## src/rtl/rns_reg_file.sv

```systemverilog
// Multi-domain register file: NUM_DOMAINS lanes per entry, three registered read ports,
// two masked write ports (port B wins per lane), post-reset hardware clear.
// Optional same-edge write-to-read forwarding is enabled by defining RNS_REGFILE_BYPASS_EN.
module rns_reg_file #(
    parameter int unsigned NUM_DOMAINS = 1,
    parameter int unsigned DATA_W      = 8,
    parameter int unsigned NUM_REGS    = 8,
    localparam int unsigned ADDR_W     = $clog2(NUM_REGS),
    localparam int unsigned W          = NUM_DOMAINS * DATA_W
) (
    input  logic                   clk_i,
    input  logic                   reset_i,
    input  logic [ADDR_W-1:0]      rd_addr1_i,
    input  logic [ADDR_W-1:0]      rd_addr2_i,
    input  logic [ADDR_W-1:0]      rd_addr3_i,
    output logic [W-1:0]           rd_data1_o,
    output logic [W-1:0]           rd_data2_o,
    output logic [W-1:0]           rd_data3_o,
    input  logic                   wra_en_i,
    input  logic [ADDR_W-1:0]      wra_addr_i,
    input  logic [W-1:0]           wra_data_i,
    input  logic [NUM_DOMAINS-1:0] wra_mask_i,
    input  logic                   wrb_en_i,
    input  logic [ADDR_W-1:0]      wrb_addr_i,
    input  logic [W-1:0]           wrb_data_i,
    input  logic [NUM_DOMAINS-1:0] wrb_mask_i,
    output logic                   busy_o
);

    typedef enum logic {StInit, StReady} state_e;

    state_e            state_q, state_d;
    logic [ADDR_W-1:0] cnt_q, cnt_d;
    logic [W-1:0]      mem_q [NUM_REGS];
    logic [W-1:0]      mem_d [NUM_REGS];
    logic [W-1:0]      rd_view [NUM_REGS];
    logic [W-1:0]      rd_data1_d, rd_data2_d, rd_data3_d;
    logic [W-1:0]      rd_data1_q, rd_data2_q, rd_data3_q;
    logic              wr_ok;

    always_comb begin
        state_d = state_q;
        cnt_d   = cnt_q;
        mem_d   = mem_q;
        wr_ok   = 1'b0;
        if (!reset_i) begin
            if (state_q == StInit) begin
                mem_d[cnt_q] = '0;
                cnt_d        = cnt_q + ADDR_W'(1);
                if (cnt_q == ADDR_W'(NUM_REGS - 1)) begin
                    state_d = StReady;
                end
            end else begin
                wr_ok = 1'b1;
            end
        end
        // Port B is applied after port A so it wins on a shared lane.
        if (wr_ok) begin
            for (int unsigned d = 0; d < NUM_DOMAINS; d++) begin
                if (wra_en_i && wra_mask_i[d]) begin
                    mem_d[wra_addr_i][d*DATA_W +: DATA_W] = wra_data_i[d*DATA_W +: DATA_W];
                end
                if (wrb_en_i && wrb_mask_i[d]) begin
                    mem_d[wrb_addr_i][d*DATA_W +: DATA_W] = wrb_data_i[d*DATA_W +: DATA_W];
                end
            end
        end
    end

`ifdef RNS_REGFILE_BYPASS_EN
    assign rd_view = mem_d;
`else
    assign rd_view = mem_q;
`endif

    always_comb begin
        rd_data1_d = '0;
        rd_data2_d = '0;
        rd_data3_d = '0;
        if (!reset_i && state_q == StReady) begin
            rd_data1_d = rd_view[rd_addr1_i];
            rd_data2_d = rd_view[rd_addr2_i];
            rd_data3_d = rd_view[rd_addr3_i];
        end
    end

    always_ff @(posedge clk_i) begin
        if (reset_i) begin
            state_q    <= StInit;
            cnt_q      <= '0;
            rd_data1_q <= '0;
            rd_data2_q <= '0;
            rd_data3_q <= '0;
        end else begin
            state_q    <= state_d;
            cnt_q      <= cnt_d;
            rd_data1_q <= rd_data1_d;
            rd_data2_q <= rd_data2_d;
            rd_data3_q <= rd_data3_d;
        end
    end

    // The array itself has no reset; the clear sequence zeroes it.
    always_ff @(posedge clk_i) begin
        mem_q <= mem_d;
    end

    assign rd_data1_o = rd_data1_q;
    assign rd_data2_o = rd_data2_q;
    assign rd_data3_o = rd_data3_q;
    assign busy_o     = (state_q == StInit);

endmodule

```

## config.mk

```make
export PLATFORM = ihp-sg13g2
export DESIGN_NAME = rns_reg_file
export DESIGN_NICKNAME = d
export VERILOG_FILES = /design/src/rtl/rns_reg_file.sv
export SDC_FILE = /design/constraint.sdc
export NUM_CORES = 1
export LEC_CHECK = 0
export ABC_AREA = 1
export BUFFER_PORTS_ARGS = -buffer_cell sg13g2_buf_2
export CAP_MARGIN = 20
export CORE_UTILIZATION = 65
export CTS_CLUSTER_DIAMETER = 30
export CTS_CLUSTER_SIZE = 5
export DETAILED_ROUTE_END_ITERATION = 8
export GPL_TIMING_DRIVEN = 0
export PLACE_DENSITY_LB_ADDON = 0.2
export SLEW_MARGIN = 10
export SYNTH_ARGS = -nofsm -noshare
export SYNTH_HDL_FRONTEND = slang
export SYNTH_SLANG_ARGS = --single-unit
```

## constraint.sdc

```tcl
create_clock -name clk_i -period 1.68 [get_ports clk_i]
set_input_delay 0.252 -clock clk_i [delete_from_list [all_inputs] [get_ports clk_i]]
set_output_delay 0.252 -clock clk_i [all_outputs]
set_load 0.03 [all_outputs]
```

## ihp-sg13g2_excerpts/config.mk

```make
# From ihp-sg13g2/config.mk (excerpt)
# The design's config.mk overrides what is set with ?=.
export DONT_USE_CELLS += \
sg13g2_lgcp_1 \
sg13g2_sighold \
sg13g2_slgcp_1 \
sg13g2_dfrbp_2
export CORE_MARGIN ?= 17.5
export PLACE_DENSITY ?= 0.65
export MIN_ROUTING_LAYER    ?= Metal2
export MAX_ROUTING_LAYER    ?= Metal5
```

## ihp-sg13g2_excerpts/tech.lef

```lef
# From ihp-sg13g2/lef/sg13g2_tech.lef (excerpt)
LAYER Metal1
  TYPE ROUTING ;
  DIRECTION HORIZONTAL ;
  PITCH 0.42 ;
  WIDTH 0.16 ;
END Metal1
LAYER Metal2
  TYPE ROUTING ;
  DIRECTION VERTICAL ;
  PITCH 0.48 ;
  WIDTH 0.20 ;
END Metal2
LAYER Metal3
  TYPE ROUTING ;
  DIRECTION HORIZONTAL ;
  PITCH 0.42 ;
  WIDTH 0.20 ;
END Metal3
LAYER Metal4
  TYPE ROUTING ;
  DIRECTION VERTICAL ;
  PITCH 0.48 ;
  WIDTH 0.20 ;
END Metal4
LAYER Metal5
  TYPE ROUTING ;
  DIRECTION HORIZONTAL ;
  PITCH 0.42 ;
  WIDTH 0.20 ;
END Metal5
# From ihp-sg13g2/lef/sg13g2_stdcell.lef (excerpt)
SITE CoreSite
  CLASS CORE ;
  SIZE 0.48 BY 3.78 ;
END CoreSite
```

## ihp-sg13g2_excerpts/setRC.tcl

```tcl
# From ihp-sg13g2/setRC.tcl (excerpt)
# kohm/um and pF/um, for estimates until the routed wires are extracted.
set_layer_rc -layer Metal2 -resistance 2.53519E-03 -capacitance 1.69121E-04
set_layer_rc -layer Metal3 -resistance 1.54329E-03 -capacitance 1.82832E-04
set_layer_rc -layer Metal4 -resistance 6.31424E-04 -capacitance 1.66454E-04
set_layer_rc -layer Metal5 -resistance 6.84051E-04 -capacitance 8.57431E-05
set_wire_rc -signal -resistance 2.07259E-03 -capacitance 1.73072E-04
set_wire_rc -clock -resistance 2.48603E-03 -capacitance 1.44812E-04
```

## ihp-sg13g2_excerpts/cells.lib

```liberty
/* An excerpt, not the whole library; the values are those that the flow read. It holds, for a
   selection of cell families, the type with the most total area after synthesis of run 1. Some
   cells of the worst setup path after layout of run 1 are included. Delay tables are given for some
   arcs of that path, cut to the rows and columns near its slews and loads. Further tables are
   examples, with their first few index points only. Everything else is left out. */
/* ihp-sg13g2/lib/sg13g2_stdcell_typ_1p20V_25C.lib */
library (sg13g2_stdcell_typ_1p20V_25C) {
  delay_model : table_lookup;
  capacitive_load_unit (1,pf);
  leakage_power_unit : "1pW";
  time_unit : "1ns";
  voltage_unit : "1V";
  nom_temperature : 25;
  nom_voltage : 1.2;
  operating_conditions (sg13g2_stdcell_typ_1p20V_25C) {
    process : 1;
    temperature : 25;
    voltage : 1.2;
  }
  power_lut_template (POWER_7x7ds1) {
    variable_1 : input_transition_time;
    variable_2 : total_output_net_capacitance;
  }
  lu_table_template (TIMING_DELAY_7x7ds1) {
    variable_1 : input_net_transition;
    variable_2 : total_output_net_capacitance;
  }
  power_lut_template (passive_POWER_7x1ds1) {
    variable_1 : input_transition_time;
  }
  cell (sg13g2_buf_1) {
    area : 7.2576;
    pin (X) {
      direction : "output";
      function : "A";
      timing () {
        related_pin : "A";
        timing_sense : positive_unate;
        timing_type : combinational;
        cell_rise (TIMING_DELAY_7x7ds1) {
          index_1 ("0.0186, 0.0966");
          index_2 ("0.001, 0.0234, 0.039, 0.0648, 0.108, 0.18");
          values ( \
            "0.0497009, 0.115315, 0.158891, 0.230819, 0.350969, 0.551218", \
            "0.0829743, 0.149228, 0.192875, 0.26469, 0.385024, 0.585176" \
          );
        }
      }
    }
    pin (A) {
      direction : "input";
      capacitance : 0.00226339;
      rise_capacitance : 0.00229273;
      fall_capacitance : 0.00223405;
    }
  }
  cell (sg13g2_buf_2) {
    area : 9.072;
    pin (X) {
      direction : "output";
      function : "A";
      timing () {
        related_pin : "A";
        timing_sense : positive_unate;
        timing_type : combinational;
        cell_rise (TIMING_DELAY_7x7ds1) {
          index_1 ("0.174, 0.3294, 0.6408");
          index_2 ("0.001, 0.0468");
          values ( \
            "0.117733, 0.190429", \
            "0.152792, 0.229717", \
            "0.200937, 0.287749" \
          );
        }
      }
    }
    pin (A) {
      direction : "input";
      capacitance : 0.00261926;
      rise_capacitance : 0.002663;
      fall_capacitance : 0.00257552;
    }
  }
  cell (sg13g2_buf_8) {
    area : 23.5872;
    pin (X) {
      direction : "output";
      function : "A";
      timing () {
        related_pin : "A";
        timing_sense : positive_unate;
        timing_type : combinational;
        cell_rise (TIMING_DELAY_7x7ds1) {
          index_1 ("0.0186, 0.0966, 0.174");
          index_2 ("0.001, 0.1872");
          values ( \
            "0.0558704, 0.128711", \
            "0.0936785, 0.167695", \
            "0.118276, 0.194256" \
          );
        }
      }
    }
    pin (A) {
      direction : "input";
      capacitance : 0.00856578;
      rise_capacitance : 0.00870885;
      fall_capacitance : 0.00842272;
    }
  }
  cell (sg13g2_dfrbpq_1) {
    area : 48.9888;
    cell_leakage_power : 510.516;
    pin (Q) {
      direction : "output";
      function : "IQ";
      timing () {
        related_pin : "CLK";
        timing_sense : non_unate;
        timing_type : rising_edge;
        cell_rise (TIMING_DELAY_7x7ds1) {
          index_1 ("0.0186, 0.0966, 0.174");
          index_2 ("0.001, 0.0234");
          values ( \
            "0.156312, 0.221556", \
            "0.193883, 0.259702", \
            "0.219552, 0.28525" \
          );
        }
      }
    }
    pin (CLK) {
      direction : "input";
      capacitance : 0.00276968;
      rise_capacitance : 0.00296935;
      fall_capacitance : 0.00253673;
      internal_power () {
        rise_power (passive_POWER_7x1ds1) {
          index_1 ("0.0186, 0.0966");
          values ( \
            "0.0110468, 0.0106605" \
          );
        }
      }
    }
    pin (D) {
      direction : "input";
      capacitance : 0.00141962;
      rise_capacitance : 0.00140953;
      fall_capacitance : 0.00142972;
    }
    pin (RESET_B) {
      direction : "input";
      capacitance : 0.00508666;
      rise_capacitance : 0.00509659;
      fall_capacitance : 0.00507838;
    }
    ff (IQ,IQN) {
      clear : "RESET_B'";
      clocked_on : "CLK";
      next_state : "D";
    }
  }
  cell (sg13g2_inv_1) {
    area : 5.4432;
    cell_leakage_power : 63.0032;
    pin (Y) {
      direction : "output";
      function : "!(A)";
    }
    pin (A) {
      direction : "input";
      capacitance : 0.00286745;
      rise_capacitance : 0.0029192;
      fall_capacitance : 0.00281571;
    }
  }
  cell (sg13g2_inv_2) {
    area : 7.2576;
    pin (Y) {
      direction : "output";
      function : "!(A)";
      timing () {
        related_pin : "A";
        timing_sense : negative_unate;
        timing_type : combinational;
        cell_fall (TIMING_DELAY_7x7ds1) {
          index_1 ("0.0186, 0.0966");
          index_2 ("0.001, 0.0468");
          values ( \
            "0.0173028, 0.0716669", \
            "0.0342181, 0.117249" \
          );
        }
      }
    }
    pin (A) {
      direction : "input";
      capacitance : 0.00567488;
      rise_capacitance : 0.0057764;
      fall_capacitance : 0.00557335;
    }
  }
  cell (sg13g2_nand2_1) {
    area : 7.2576;
    cell_leakage_power : 81.2456;
    pin (Y) {
      direction : "output";
      function : "!(A*B)";
      timing () {
        related_pin : "B";
        timing_sense : negative_unate;
        timing_type : combinational;
        cell_fall (TIMING_DELAY_7x7ds1) {
          index_1 ("0.0186, 0.0966, 0.174");
          index_2 ("0.001, 0.0234, 0.039");
          values ( \
            "0.0350609, 0.128175, 0.191859", \
            "0.0596944, 0.16506, 0.229528", \
            "0.0739712, 0.196359, 0.264002" \
          );
        }
      }
      internal_power () {
        related_pin : "B";
        rise_power (POWER_7x7ds1) {
          index_1 ("0.0186, 0.0966, 0.174");
          index_2 ("0.001, 0.0234");
          values ( \
            "0.00191815, 0.00206323", \
            "0.00176814, 0.00192937", \
            "0.00188254, 0.00186873" \
          );
        }
      }
    }
    pin (A) {
      direction : "input";
      capacitance : 0.00288593;
      rise_capacitance : 0.00292764;
      fall_capacitance : 0.00284422;
    }
    pin (B) {
      direction : "input";
      capacitance : 0.00297812;
      rise_capacitance : 0.00309603;
      fall_capacitance : 0.0028602;
    }
  }
  cell (sg13g2_nor2_1) {
    area : 7.2576;
    cell_leakage_power : 82.9235;
    pin (Y) {
      direction : "output";
      function : "!(A+B)";
    }
    pin (A) {
      direction : "input";
      capacitance : 0.00304068;
      rise_capacitance : 0.00301218;
      fall_capacitance : 0.00306918;
    }
    pin (B) {
      direction : "input";
      capacitance : 0.00291906;
      rise_capacitance : 0.00299277;
      fall_capacitance : 0.00284534;
    }
  }
  cell (sg13g2_nor2b_1) {
    area : 9.072;
    pin (Y) {
      direction : "output";
      function : "!(A+!B_N)";
      timing () {
        related_pin : "A";
        timing_sense : negative_unate;
        timing_type : combinational;
        cell_rise (TIMING_DELAY_7x7ds1) {
          index_1 ("0.0186, 0.0966, 0.174");
          index_2 ("0.001, 0.0234");
          values ( \
            "0.035322, 0.168088", \
            "0.0582541, 0.20336", \
            "0.0706163, 0.236802" \
          );
        }
      }
    }
    pin (A) {
      direction : "input";
      capacitance : 0.00292348;
      rise_capacitance : 0.00299738;
      fall_capacitance : 0.00284958;
    }
    pin (B_N) {
      direction : "input";
      capacitance : 0.00226593;
      rise_capacitance : 0.00229613;
      fall_capacitance : 0.00223574;
    }
  }
}
```

Use of the excerpt's cells after synthesis of run 1
Cells by type
  dfrbpq_1: count 92, total area 4507.0 µm²
  nand2_1: count 583, total area 4231.2 µm²
  nor2_1: count 107, total area 776.6 µm²
  inv_1: count 65, total area 353.8 µm²
  nor2b_1: count 36, total area 326.6 µm²
  buf_2: count 25, total area 226.8 µm²
  buf_1: count 29, total area 210.5 µm²
  buf_8: count 6, total area 141.5 µm²
  inv_2: count 8, total area 58.1 µm²
  other types (11): count 229, total area 2269.8 µm²
  total: count 1180, total area 13101.8 µm²

Cell delays on the worst setup path of the routed design of run 1
Loads are pin plus wire capacitance. Wire resistance can move a delay away from a plain table lookup.
Launch
  path kind: register -> register
  clock arrival at the launching flip-flop: 0.2941 ns
Arc by arc
  dfrbpq_1: arc CLK->Q, edge in and out rise->rise, wire delay to the input 0.0000 ns, input slew 0.0292 ns, load 0.0146 pF, arc delay 0.2011 ns
  inv_2: arc A->Y, edge in and out rise->fall, wire delay to the input 0.0002 ns, input slew 0.0678 ns, load 0.0194 pF, arc delay 0.0570 ns
  nor2_1: arc B->Y, edge in and out fall->rise, wire delay to the input 0.0002 ns, input slew 0.0435 ns, load 0.0046 pF, arc delay 0.0647 ns
  buf_4: arc A->X, edge in and out rise->rise, wire delay to the input 0.0000 ns, input slew 0.0588 ns, load 0.0767 pF, arc delay 0.1528 ns
  buf_8: arc A->X, edge in and out rise->rise, wire delay to the input 0.0029 ns, input slew 0.0914 ns, load 0.0321 pF, arc delay 0.1032 ns
  buf_1: arc A->X, edge in and out rise->rise, wire delay to the input 0.0004 ns, input slew 0.0317 ns, load 0.0650 pF, arc delay 0.2357 ns
  buf_2: arc A->X, edge in and out rise->rise, wire delay to the input 0.0020 ns, input slew 0.2685 ns, load 0.0134 pF, arc delay 0.1595 ns
  buf_1: arc A->X, edge in and out rise->rise, wire delay to the input 0.0001 ns, input slew 0.0472 ns, load 0.0363 pF, arc delay 0.1635 ns
  nand2_1: arc B->Y, edge in and out rise->fall, wire delay to the input 0.0003 ns, input slew 0.1532 ns, load 0.0094 pF, arc delay 0.1141 ns
  nor2b_1: arc A->Y, edge in and out fall->rise, wire delay to the input 0.0002 ns, input slew 0.0772 ns, load 0.0107 pF, arc delay 0.1140 ns
At the end point
  arrival time: 1.6662 ns
  data required time: 1.8364 ns
  slack: 0.1703 ns

==> results of run 1 <==
## cells in the mapped netlist
cell,n,share of area [%]
inv_1,65,2.7
a21oi_2,8,0.89
buf_1,29,1.6
buf_4,10,1.1
nand3_1,154,11
nor2b_2,2,0.19
dfrbpq_1,92,34
buf_8,6,1.1
inv_2,8,0.44
nand2_2,29,2.4
nor3_1,1,0.069
nor2_2,16,1.3
buf_2,25,1.7
a21oi_1,1,0.069
tiehi,1,0.055
nor2b_1,36,2.5
inv_4,4,0.33
o21ai_1,3,0.21
nor2_1,107,5.9
nand2_1,583,32
## how the worst min path moves through the flow
stage	start	end	slack (ps)	depth (start not counted)
2_1_floorplan	cnt_q[0]	state_q	290	2
3_3_place_gp	cnt_q[0]	state_q	300	2
3_5_place_dp	cnt_q[0]	state_q	310	2
4_1_cts	reset_i	cnt_q[0]	90	2
5_1_grt	reset_i	cnt_q[0]	80	2
6_report	reset_i	cnt_q[0]	110	2
## worst max-delay path, delay by kind of cell (launching register included)
family / cells / cell delay, ps
flip-flops: 1 / 200
buffers and inverters: 6 / 870
AND/OR/NAND/NOR: 3 / 280
## metal layers
| metal | track usage (%) | wire, um |
|---|---|---|
| Metal4 | 1.416 | 3964 |
| Metal2 | 36.33 | 14470 |
| Metal5 | 0 | 151 |
| Metal3 | 21.69 | 14130 |
## layout make-up
type / count / share of cell area, %
Multi-Input combinational cell: 940 / 48.67
Clock buffer: 17 / 4.923
Tie cell: 92 / 4.386
Sequential cell: 92 / 29.61
Inverter: 77 / 2.992
Clock inverter: 4 / 0.1430
Buffer: 70 / 4.756
Timing Repair Buffer: 86 / 4.529
## power groups by stage
| stage | Combinational, mW | Sequential [mW] | Clock [mW] |
|---|---|---|---|
| after CTS | 1.10 | 3.32 | 2.14 |
| after global routing | 1.26 | 3.34 | 2.23 |
| after floorplan | 0.782 | 3.34 | 0 |
| final | 1.13 | 3.32 | 2.12 |
| after detailed placement | 1.09 | 3.35 | 0 |
| after global placement | 1.04 | 3.34 | 0 |
## registers in the layout (all words and copies together) (netlist names)
signal / flops
rd_data2_o: 8
rd_data3_o: 8
rd_data1_o: 8
cnt_q: 3
mem_q: 64
state_q: 1
## stage by stage
step / power (mW) / area (um2)
detailed placement: 4.438 / 14450
global route: 6.825 / 15220
floorplan: 4.125 / 13760
CTS: 6.565 / 15220
global placement: 4.380 / 14090
finish: 6.574 / 15220
## kinds of logic after synthesis
kind of cell,count (synthesis),synth area share (%)
AO/OA/AOI/OAI,12,1.163
buffers and inverters,147,9.002
flip-flops,92,34.40
other,1,0.05539
AND/OR/NAND/NOR,928,55.38
==> flow_metrics.env, run 1 <==
export IMPL_run_status="finished, violations left"
export IMPL_violations_in_the_final_reports="fanout limit"
export IMPL_power_frac_seq_pct=50.6
export IMPL_worst_tran_pin_value_ps=311.6
export IMPL_numPortBuffers=36
export IMPL_routedWlPerCell_um=23.74
export IMPL_die_width_um=177.0
export IMPL_syn_area_per_cell_um2=11.10
export IMPL_cp_cell_sequence="inv_2 -> nor2_1 -> buf_4 -> buf_8 -> buf_1 -> buf_2 -> buf_1 -> nand2_1 -> nor2b_1"
export IMPL_synth_sequential_area_ratio_pct=34.40
export IMPL_cts_htree_levels=4
export IMPL_worst_setup_path_type="register to register"
export IMPL_synth_seq_cells=92
export IMPL_placementRows=37
export IMPL_clock_sinks=92
export IMPL_switching_share_pct=22.55
export IMPL_detailedPlacementHpwl_um=25240
export IMPL_cts_root_buf="buf_8"
export IMPL_layout_nets=1413
export IMPL_worstSetupEndpoint="rd_data1_o[3]"
export IMPL_multi_input_area_mm2=0.007408
export IMPL_critical_path_required_ps=1840
export IMPL_grt_max_degree=17
export IMPL_clk_transition_reported_paths_ps=30
export IMPL_critical_path_max_fanout=8
export IMPL_totalWireLength_um=32710
export IMPL_grt_ovfl_total=0
export IMPL_tritoncts_clock_tree="built"
export IMPL_max_slew_margin_pct=87.57
export IMPL_postRouteAntennaNets=0
export IMPL_route_vias_total=8026
export IMPL_ir_worst_vdd_uv=10730
export IMPL_postLayoutSetupSlackWorst_ps=170.3
export IMPL_drt_pass1_iterations=5
export IMPL_seq_area_mm2=0.004507
export IMPL_cpPeakStageDelay_ps=240
export IMPL_timing_final_crit_period_ps=1510
export IMPL_number_of_well_taps=0
export IMPL_number_of_distinct_library_cells_after_synthesis=20
export IMPL_grt_pass1_vias=7368
export IMPL_worst_hold_path_type="input pin to register"
export IMPL_crit_top_cell="buf_1"
export IMPL_layout_filler_cells=984
export IMPL_power_density_mw_per_mm2=431.9
export IMPL_switching_power_mw=1.482
export IMPL_most_used_cells_in_the_layout_excluding_fill_and_tap_cells="nand2_1 (583), nand3_1 (154), nor2_1 (107)"
export IMPL_postLayoutCoreUtil_pct=76.87
export IMPL_core_area_mm2=0.01980
export IMPL_global_route_wire_length_before_repair_um=50540
export IMPL_first_iter_violations=736
export IMPL_io_pins=62
export IMPL_finish_cell_count_without_fillers=1378
export IMPL_setup_violators_final=0
export IMPL_start_util_pct=66.16
export IMPL_hold_buffers=0
export IMPL_regToRegEndpoint="rd_data1_o[3]"
export IMPL_finalHoldWorstSlack_ps=106.3
export IMPL_numCtsBuffers=17
export IMPL_report_final_slew_viol_count=0
export IMPL_final_common_cell="nand2_1"
export IMPL_critical_path_slowest_cell="buf_1"
export IMPL_antenna_cells_inserted=0
export IMPL_max_clock_freq_ghz=0.6624
export IMPL_minimum_setup_slack_after_placement_ps=102.0
export IMPL_number_of_standard_cells_after_synthesis=1180
export IMPL_r2r_worst_path_cells=9
export IMPL_worst_skew_pair_latency_ps=300
export IMPL_fanout_violations=1
export IMPL_post_cts_setup_buffer_count=0
export IMPL_antenna_found_initial=0
export IMPL_clockPowerShare_pct=32.2
export IMPL_drcViolationCount=0
export IMPL_critPathLaunchType="register"
export IMPL_ff2ff_setup_slack_ps=170
export IMPL_timing_max_cap_violations=0
export IMPL_dieArea_mm2=0.03132
export IMPL_final_layout_size_suffix_gt1_share_pct=11.68
export IMPL_hold_viol=0
export IMPL_power_frac_comb_pct=17.2
export IMPL_gp_congestion=0.5142
export IMPL_final_worst_clock_skew_ps=8.561
export IMPL_viasPerCell=5.824
export IMPL_synthToLayoutAreaGrowth_pct=16.19
export IMPL_netlist_area_mm2=0.01310
export IMPL_totalNegativeSetupSlack_ps=0
export IMPL_crit_path_start="state_q"
export IMPL_floorplan_die_height_um=177.0
export IMPL_placedCellCount=1357
export IMPL_power_internal_mw=5.092
export IMPL_synthesis_yosys_warnings=1
export IMPL_arrival_ps=1670
export IMPL_cts_path_max_buffers=2
export IMPL_power_static_leakage_nw=361.3
export IMPL_rsz0062_at_grt="no"
export IMPL_critPathCaptureType="register"
export IMPL_min_period_over_period_pct=89.86
export IMPL_worstReg2RegStart="state_q"
export IMPL_postCtsResizedCells=0
export IMPL_grtUsageTotal_pct=14.42
(Power assumes the default switching activity.)
==> run 2, diff against run 1 <==
--- a/config.mk
+++ b/config.mk
@@ -7,13 +7,13 @@
 export LEC_CHECK = 0
 export ABC_AREA = 1
 export BUFFER_PORTS_ARGS = -buffer_cell sg13g2_buf_2
-export CAP_MARGIN = 20
+export CAP_MARGIN = 5
 export CORE_UTILIZATION = 65
 export CTS_CLUSTER_DIAMETER = 30
 export CTS_CLUSTER_SIZE = 5
 export DETAILED_ROUTE_END_ITERATION = 8
 export GPL_TIMING_DRIVEN = 0
-export PLACE_DENSITY_LB_ADDON = 0.2
+export PLACE_DENSITY = 0.94
 export SLEW_MARGIN = 10
 export SYNTH_ARGS = -nofsm -noshare
 export SYNTH_HDL_FRONTEND = slang
==> run 2 against run 1 <==
The run still ends with fanout limit unresolved. Critical path depth stayed put. Die area stayed put. Critical endpoint is now rd_data1_o[1]. Sequential power hardly changed. Critical path type unchanged. Highest routed layer unchanged. Largest cell class unchanged. Clock skew is 2.0 ps higher.
==> flow_metrics.env, run 2 (synthesis results as in run 1) <==
export IMPL_power_static_leakage_nw=368.8
export IMPL_switching_power_mw=1.497
export IMPL_timing_max_cap_violations=0
export IMPL_most_used_cells_in_the_layout_excluding_fill_and_tap_cells="nand2_1 (583), nand3_1 (154), nor2_1 (107)"
export IMPL_cp_cell_sequence="inv_2 -> nor2_1 -> buf_4 -> buf_8 -> buf_1 -> buf_2 -> buf_1 -> nand2_1 -> nor2b_1"
export IMPL_final_common_cell="nand2_1"
export IMPL_fanout_violations=1
export IMPL_groute_layer_metal3_usage_pct=22.63
export IMPL_worst_skew_pair_latency_ps=300
export IMPL_regMostFlops="mem_q"
export IMPL_placedCellCount=1357
export IMPL_path_delay_family="buffers and inverters"
export IMPL_tritoncts_clock_tree="built"
export IMPL_grt_max_degree=17
export IMPL_power_density_mw_per_mm2=432.8
export IMPL_critical_path_slowest_cell="buf_1"
export IMPL_gr_usage_metal2_pct=34.67
export IMPL_power_internal_mw=5.092
export IMPL_global_route_wire_length_before_repair_um=50770
export IMPL_violations_in_the_final_reports="fanout limit"
export IMPL_dieArea_mm2=0.03132
export IMPL_critical_path_max_fanout=8
export IMPL_power_frac_comb_pct=17.4
export IMPL_setup_violators_final=0
export IMPL_detailedPlacementHpwl_um=25100
export IMPL_timing_hold_worst_path_depth=2
export IMPL_antenna_cells_inserted=0
export IMPL_routedWlPerCell_um=24.02
export IMPL_final_layout_size_suffix_gt1_share_pct=11.68
export IMPL_run_status="finished, violations left"
export IMPL_drcViolationCount=0
export IMPL_worst_setup_path_type="register to register"
export IMPL_hold_buffers=0
export IMPL_critPathCaptureType="register"
export IMPL_metal4_grt_util_pct=1.907
export IMPL_clockPowerShare_pct=32.1
export IMPL_number_of_well_taps=0
export IMPL_totalNegativeSetupSlack_ps=0
export IMPL_arrival_ps=1680
export IMPL_r2r_worst_path_cells=9
export IMPL_grtUsageTotal_pct=14.43
export IMPL_io_pins=62
export IMPL_floorplan_die_height_um=177.0
export IMPL_worst_hold_path_type="input pin to register"
export IMPL_antenna_found_initial=0
export IMPL_layout_nets=1413
export IMPL_flip_flop_count_of_the_largest_register_after_layout=64
export IMPL_top_usage_layer="Metal2"
export IMPL_totalWireLength_um=33100
export IMPL_die_width_um=177.0
export IMPL_ir_worst_vdd_uv=7440
export IMPL_max_slew_margin_pct=87.89
export IMPL_max_clock_freq_ghz=0.6573
export IMPL_timing_final_crit_period_ps=1521
export IMPL_route_vias_total=8019
export IMPL_crit_top_cell="buf_1"
export IMPL_post_cts_setup_buffer_count=0
export IMPL_placementRows=37
export IMPL_gp_congestion=0.5499
export IMPL_postCtsResizedCells=0
export IMPL_clock_sinks=92
export IMPL_finish_cell_count_without_fillers=1378
export IMPL_path_length_in_cells_of_the_critical_path=9
export IMPL_critPathLaunchType="register"
export IMPL_cts_root_buf="buf_8"
export IMPL_p_total_mw=6.589
export IMPL_drt_pass1_iterations=5
export IMPL_timing_critical_path_buf_inv=6
export IMPL_cpPeakStageDelay_ps=260
export IMPL_cts_path_max_buffers=2
export IMPL_numPortBuffers=36
export IMPL_min_period_over_period_pct=90.56
export IMPL_worst_tran_pin_value_ps=303.7
export IMPL_cts_htree_levels=4
export IMPL_report_final_slew_viol_count=0
export IMPL_synthToLayoutAreaGrowth_pct=16.19
export IMPL_switching_share_pct=22.72
export IMPL_critical_path_required_ps=1840
export IMPL_finalHoldWorstSlack_ps=96.76
export IMPL_grt_pass1_vias=7559
export IMPL_start_util_pct=66.16
export IMPL_core_area_mm2=0.01980
export IMPL_first_iter_violations=679
export IMPL_power_frac_seq_pct=50.5
export IMPL_postRouteAntennaNets=0
export IMPL_clk_transition_reported_paths_ps=30
export IMPL_hold_viol=0
export IMPL_final_worst_clock_skew_ps=10.59
export IMPL_viasPerCell=5.819
export IMPL_rsz0062_at_grt="no"
export IMPL_grt_ovfl_total=0
export IMPL_numCtsBuffers=17
run 2: worst reg2reg max path, stage by stage (launching register included):
cell and delay, ps:
dfrbpq_1 200, inv_2 50, nor2_1 70, buf_4 160, buf_8 110, buf_1 260, buf_2 170, buf_1 160
nand2_1 110, nor2b_1 110
run 2: worst paths after layout:
check | to | startpoint | slack, ps
worst max-delay path | rd_data1_o[1] | state_q | 160
worst min-delay path | cnt_q[0] | reset_i | 100
worst max register to register | rd_data1_o[1] | state_q | 160
worst min register to register | cnt_q[0] | cnt_q[0] | 320
run 2: layout make-up:
type                            instances  area (um2)
Clock inverter                          4       21.77
Inverter                               77       455.4
Fill cell                             937        4581
Clock buffer                           17       749.3
Sequential cell                        92        4507
Buffer                                 70       723.9
Tie cell                               92       667.7
Multi-Input combinational cell        940        7408
Timing Repair Buffer                   86       689.5
run 2: metrics by stage:
step,utilization (%),setup slack [ps],instance area (um2)
2_1_floorplan,-,765.7,13760
3_3_place_gp,71.14,563.0,14090
3_5_place_dp,72.97,124.5,14450
4_1_cts,76.87,218.0,15220
5_1_grt,76.87,69.44,15220
6_report,76.87,158.7,15220
run 2: power groups by stage:
| stage | logic, mW | registers (mW) | clock network, mW |
|---|---|---|---|
| global route | 1.27 | 3.34 | 2.22 |
| detailed placement | 1.09 | 3.35 | 0 |
| global placement | 1.03 | 3.35 | 0 |
| CTS | 1.11 | 3.33 | 2.14 |
| finish | 1.15 | 3.33 | 2.12 |
| floorplan | 0.782 | 3.34 | 0 |
run 2: metal layers:
| layer | wire length, um | vias up | part of all wire [%] |
|---|---|---|---|
| Metal5 | 123 | - | 0.37 |
| Metal4 | 3913 | 15 | 12 |
| Metal3 | 14630 | 558 | 44 |
| Metal2 | 14440 | 3479 | 44 |
| Metal1 | - | 3967 | - |
==> run 3, diff against run 2 <==
--- a/config.mk
+++ b/config.mk
@@ -5,7 +5,6 @@
 export SDC_FILE = /design/constraint.sdc
 export NUM_CORES = 1
 export LEC_CHECK = 0
-export ABC_AREA = 1
 export BUFFER_PORTS_ARGS = -buffer_cell sg13g2_buf_2
 export CAP_MARGIN = 5
 export CORE_UTILIZATION = 65
@@ -13,7 +12,8 @@
 export CTS_CLUSTER_SIZE = 5
 export DETAILED_ROUTE_END_ITERATION = 8
 export GPL_TIMING_DRIVEN = 0
-export PLACE_DENSITY = 0.94
+export PLACE_DENSITY = 0.95
+export SETUP_SLACK_MARGIN = 0.15
 export SLEW_MARGIN = 10
 export SYNTH_ARGS = -nofsm -noshare
 export SYNTH_HDL_FRONTEND = slang
==> run 3 against run 2 <==
The run still ends with fanout limit unresolved. Critical path type unchanged. First-iteration DRC count fell by 13%. Highest routed layer unchanged. Combinational power fell by 65%. Area after synthesis fell by 18%. Clock-buffer cell count did not move. Largest power group unchanged. Critical path depth fell by 2. Via count fell by 29%.
==> flow_metrics.env, run 3 <==
export IMPL_worst_setup_path_type="register to register"
export IMPL_critPathCaptureType="register"
export IMPL_ys_top_cells_by_count="nand2_1 (93), dfrbpq_1 (92), a21oi_1 (82), nand3_1 (51), mux4_1 (48)"
export IMPL_antenna_found_initial=0
export IMPL_placedCellCount=782
export IMPL_totalWireLength_um=25950
export IMPL_synthesis_yosys_warnings=1
export IMPL_final_worst_clock_skew_ps=6.771
export IMPL_number_of_distinct_library_cells_after_synthesis=29
export IMPL_yosysTopAreaCellShare_pct=42.14
export IMPL_first_iter_violations=594
export IMPL_post_cts_setup_buffer_count=0
export IMPL_routedWlPerCell_um=32.31
export IMPL_syn_area_per_cell_um2=17.20
export IMPL_max_slew_margin_pct=84.10
export IMPL_fin_area_mm2=0.01233
export IMPL_layout_filler_cells=625
export IMPL_postLayoutCoreUtil_pct=77.42
export IMPL_timing_final_crit_period_ps=1409
export IMPL_report_final_slew_viol_count=0
export IMPL_finalHoldWorstSlack_ps=61.63
export IMPL_worst_hold_path_type="input pin to register"
export IMPL_most_used_cells_in_the_layout_excluding_fill_and_tap_cells="nand2_1 (93), dfrbpq_1 (92), tiehi (92)"
export IMPL_synth_sequential_area_ratio_pct=42.14
export IMPL_hold_buffers=0
export IMPL_netlist_area_mm2=0.01070
export IMPL_grt_ovfl_total=0
export IMPL_drt_pass1_iterations=5
export IMPL_numCtsBuffers=17
export IMPL_max_clock_freq_ghz=0.7098
export IMPL_number_of_standard_cells_after_synthesis=622
export IMPL_hold_viol=0
export IMPL_cts_path_max_buffers=2
export IMPL_clock_sinks=92
export IMPL_gr_usage_metal2_pct=33.23
export IMPL_io_pins=62
export IMPL_tritoncts_clock_tree="built"
export IMPL_fanout_violations=1
export IMPL_ir_worst_vdd_uv=24100
export IMPL_critical_path_required_ps=1870
export IMPL_synthToLayoutAreaGrowth_pct=15.28
export IMPL_p_total_mw=4.671
export IMPL_floorplan_die_height_um=163.3
export IMPL_minimum_setup_slack_after_placement_ps=107.3
export IMPL_synth_seq_cells=92
export IMPL_totalNegativeSetupSlack_ps=0
export IMPL_grtUsageTotal_pct=13.39
export IMPL_final_layout_size_suffix_gt1_share_pct=11.33
export IMPL_number_of_well_taps=0
export IMPL_postLayoutSetupSlackWorst_ps=271.2
export IMPL_arrival_ps=1600
export IMPL_clk_transition_reported_paths_ps=40
export IMPL_route_vias_total=5722
export IMPL_post_synth_top_count_cell="nand2_1"
export IMPL_postRouteAntennaNets=0
export IMPL_global_route_wire_length_before_repair_um=39070
export IMPL_top_usage_layer="Metal2"
export IMPL_rsz0062_at_grt="no"
export IMPL_synth_top_cells_by_area="dfrbpq_1 (42%), mux4_1 (17%), a21oi_1 (7.0%), nand2_1 (6.3%), a21o_1 (4.7%)"
export IMPL_power_static_leakage_nw=294.2
export IMPL_postCtsResizedCells=0
export IMPL_cts_root_buf="buf_4"
export IMPL_gp_congestion=0.5724
export IMPL_timing_max_cap_violations=0
export IMPL_worst_tran_pin_value_ps=398.7
export IMPL_numPortBuffers=33
export IMPL_groute_layer_metal3_usage_pct=19.08
export IMPL_ys_dominant_reg_cell="dfrbpq_1"
export IMPL_cts_htree_levels=4
export IMPL_critPathLaunchType="register"
export IMPL_critical_path_max_fanout=8
export IMPL_placementRows=33
export IMPL_yosys_area_top_type="dfrbpq_1"
export IMPL_start_util_pct=67.16
export IMPL_finish_cell_count_without_fillers=803
export IMPL_power_density_mw_per_mm2=378.8
export IMPL_final_common_cell="nand2_1"
export IMPL_metal4_grt_util_pct=3.240
export IMPL_violations_in_the_final_reports="fanout limit"
export IMPL_min_period_over_period_pct=83.86
export IMPL_die_width_um=163.3
export IMPL_grt_max_degree=17
export IMPL_setup_violators_final=0
export IMPL_detailed_place_area_mm2=0.01192
export IMPL_grt_pass1_vias=5321
export IMPL_dieArea_mm2=0.02666
export IMPL_regMostFlops="mem_q"
export IMPL_core_area_mm2=0.01593
export IMPL_antenna_cells_inserted=0
export IMPL_viasPerCell=7.126
export IMPL_flip_flop_count_of_the_largest_register_after_layout=64
export IMPL_run_status="finished, violations left"
export IMPL_detailedPlacementHpwl_um=20220
export IMPL_worst_skew_pair_latency_ps=340
export IMPL_layout_nets=838
export IMPL_drcViolationCount=0
[run 3: changes by cell type after synthesis, moves of 29 or more]
cell | previous run | this run
mux4_1 | 0 | 48
nand2_2 | 29 | 0
nor2b_1 | 36 | 5
a21o_1 | 0 | 40
nand3_1 | 154 | 51
inv_1 | 65 | 11
a21oi_1 | 1 | 82
nand2_1 | 583 | 93
nor2_1 | 107 | 8
[run 3: report_power, final]
group	total (mW)	internal (mW)	switching, mW
Clock	1.27	0.725	0.544
Combinational	0.397	0.196	0.200
Sequential	3.00	2.99	0.0157
Total	4.67	3.91	0.760
[run 3: path summary, 6_finish.rpt]
| check | start | endpoint | slack (ps) | cells past startpoint |
|---|---|---|---|---|
| max | state_q | mem_q[62] | 270 | 7 |
| min | reset_i | cnt_q[2] | 60 | 2 |
| max reg2reg | state_q | mem_q[62] | 270 | 7 |
| min reg2reg | mem_q[13] | mem_q[13] | 340 | 2 |
[run 3: area by class of cell]
cell class / instances / area, um2 / share of cell area (%)
plain buffers: 71 / 598.8 / 4.856
flip-flops and latches: 92 / 4507 / 36.55
clock buffers: 17 / 391.9 / 3.178
clock inverters: 4 / 21.77 / 0.1766
inverters: 11 / 59.88 / 0.4856
tie cells: 92 / 667.7 / 5.415
multi-input cells: 447 / 5523 / 44.79
repair buffers: 69 / 560.7 / 4.547
[run 3: cells by family (layout without fill, tap and decap cells)]
| logic type | after synthesis | in the layout | synth area share [%] |
|---|---|---|---|
| AOI/OAI and AO/OA | 163 | 163 | 15.59 |
| xor gates and xnor gates | 2 | 2 | 0.2714 |
| buffers and inverters | 82 | 172 | 6.158 |
| DFF | 92 | 92 | 42.14 |
| muxes | 48 | 48 | 17.10 |
| other | 1 | 92 | 0.06786 |
| and+or+nand+nor | 234 | 234 | 18.68 |
[run 3: metal layers]
metal / wire length, um / part of all wire [%] / up-vias
Metal1: - / - / 2604
Metal2: 11680 / 45 / 2613
Metal3: 10510 / 41 / 492
Metal4: 3671 / 14 / 13
Metal5: 79 / 0.30 / -
[run 3: worst max-delay path, stage by stage, from the launching register on]
cell      delay, ps
dfrbpq_1        170
buf_2           100
nand2b_1         60
buf_2           100
buf_1           180
nor4_2          390
a22oi_1         180
o21ai_1          70
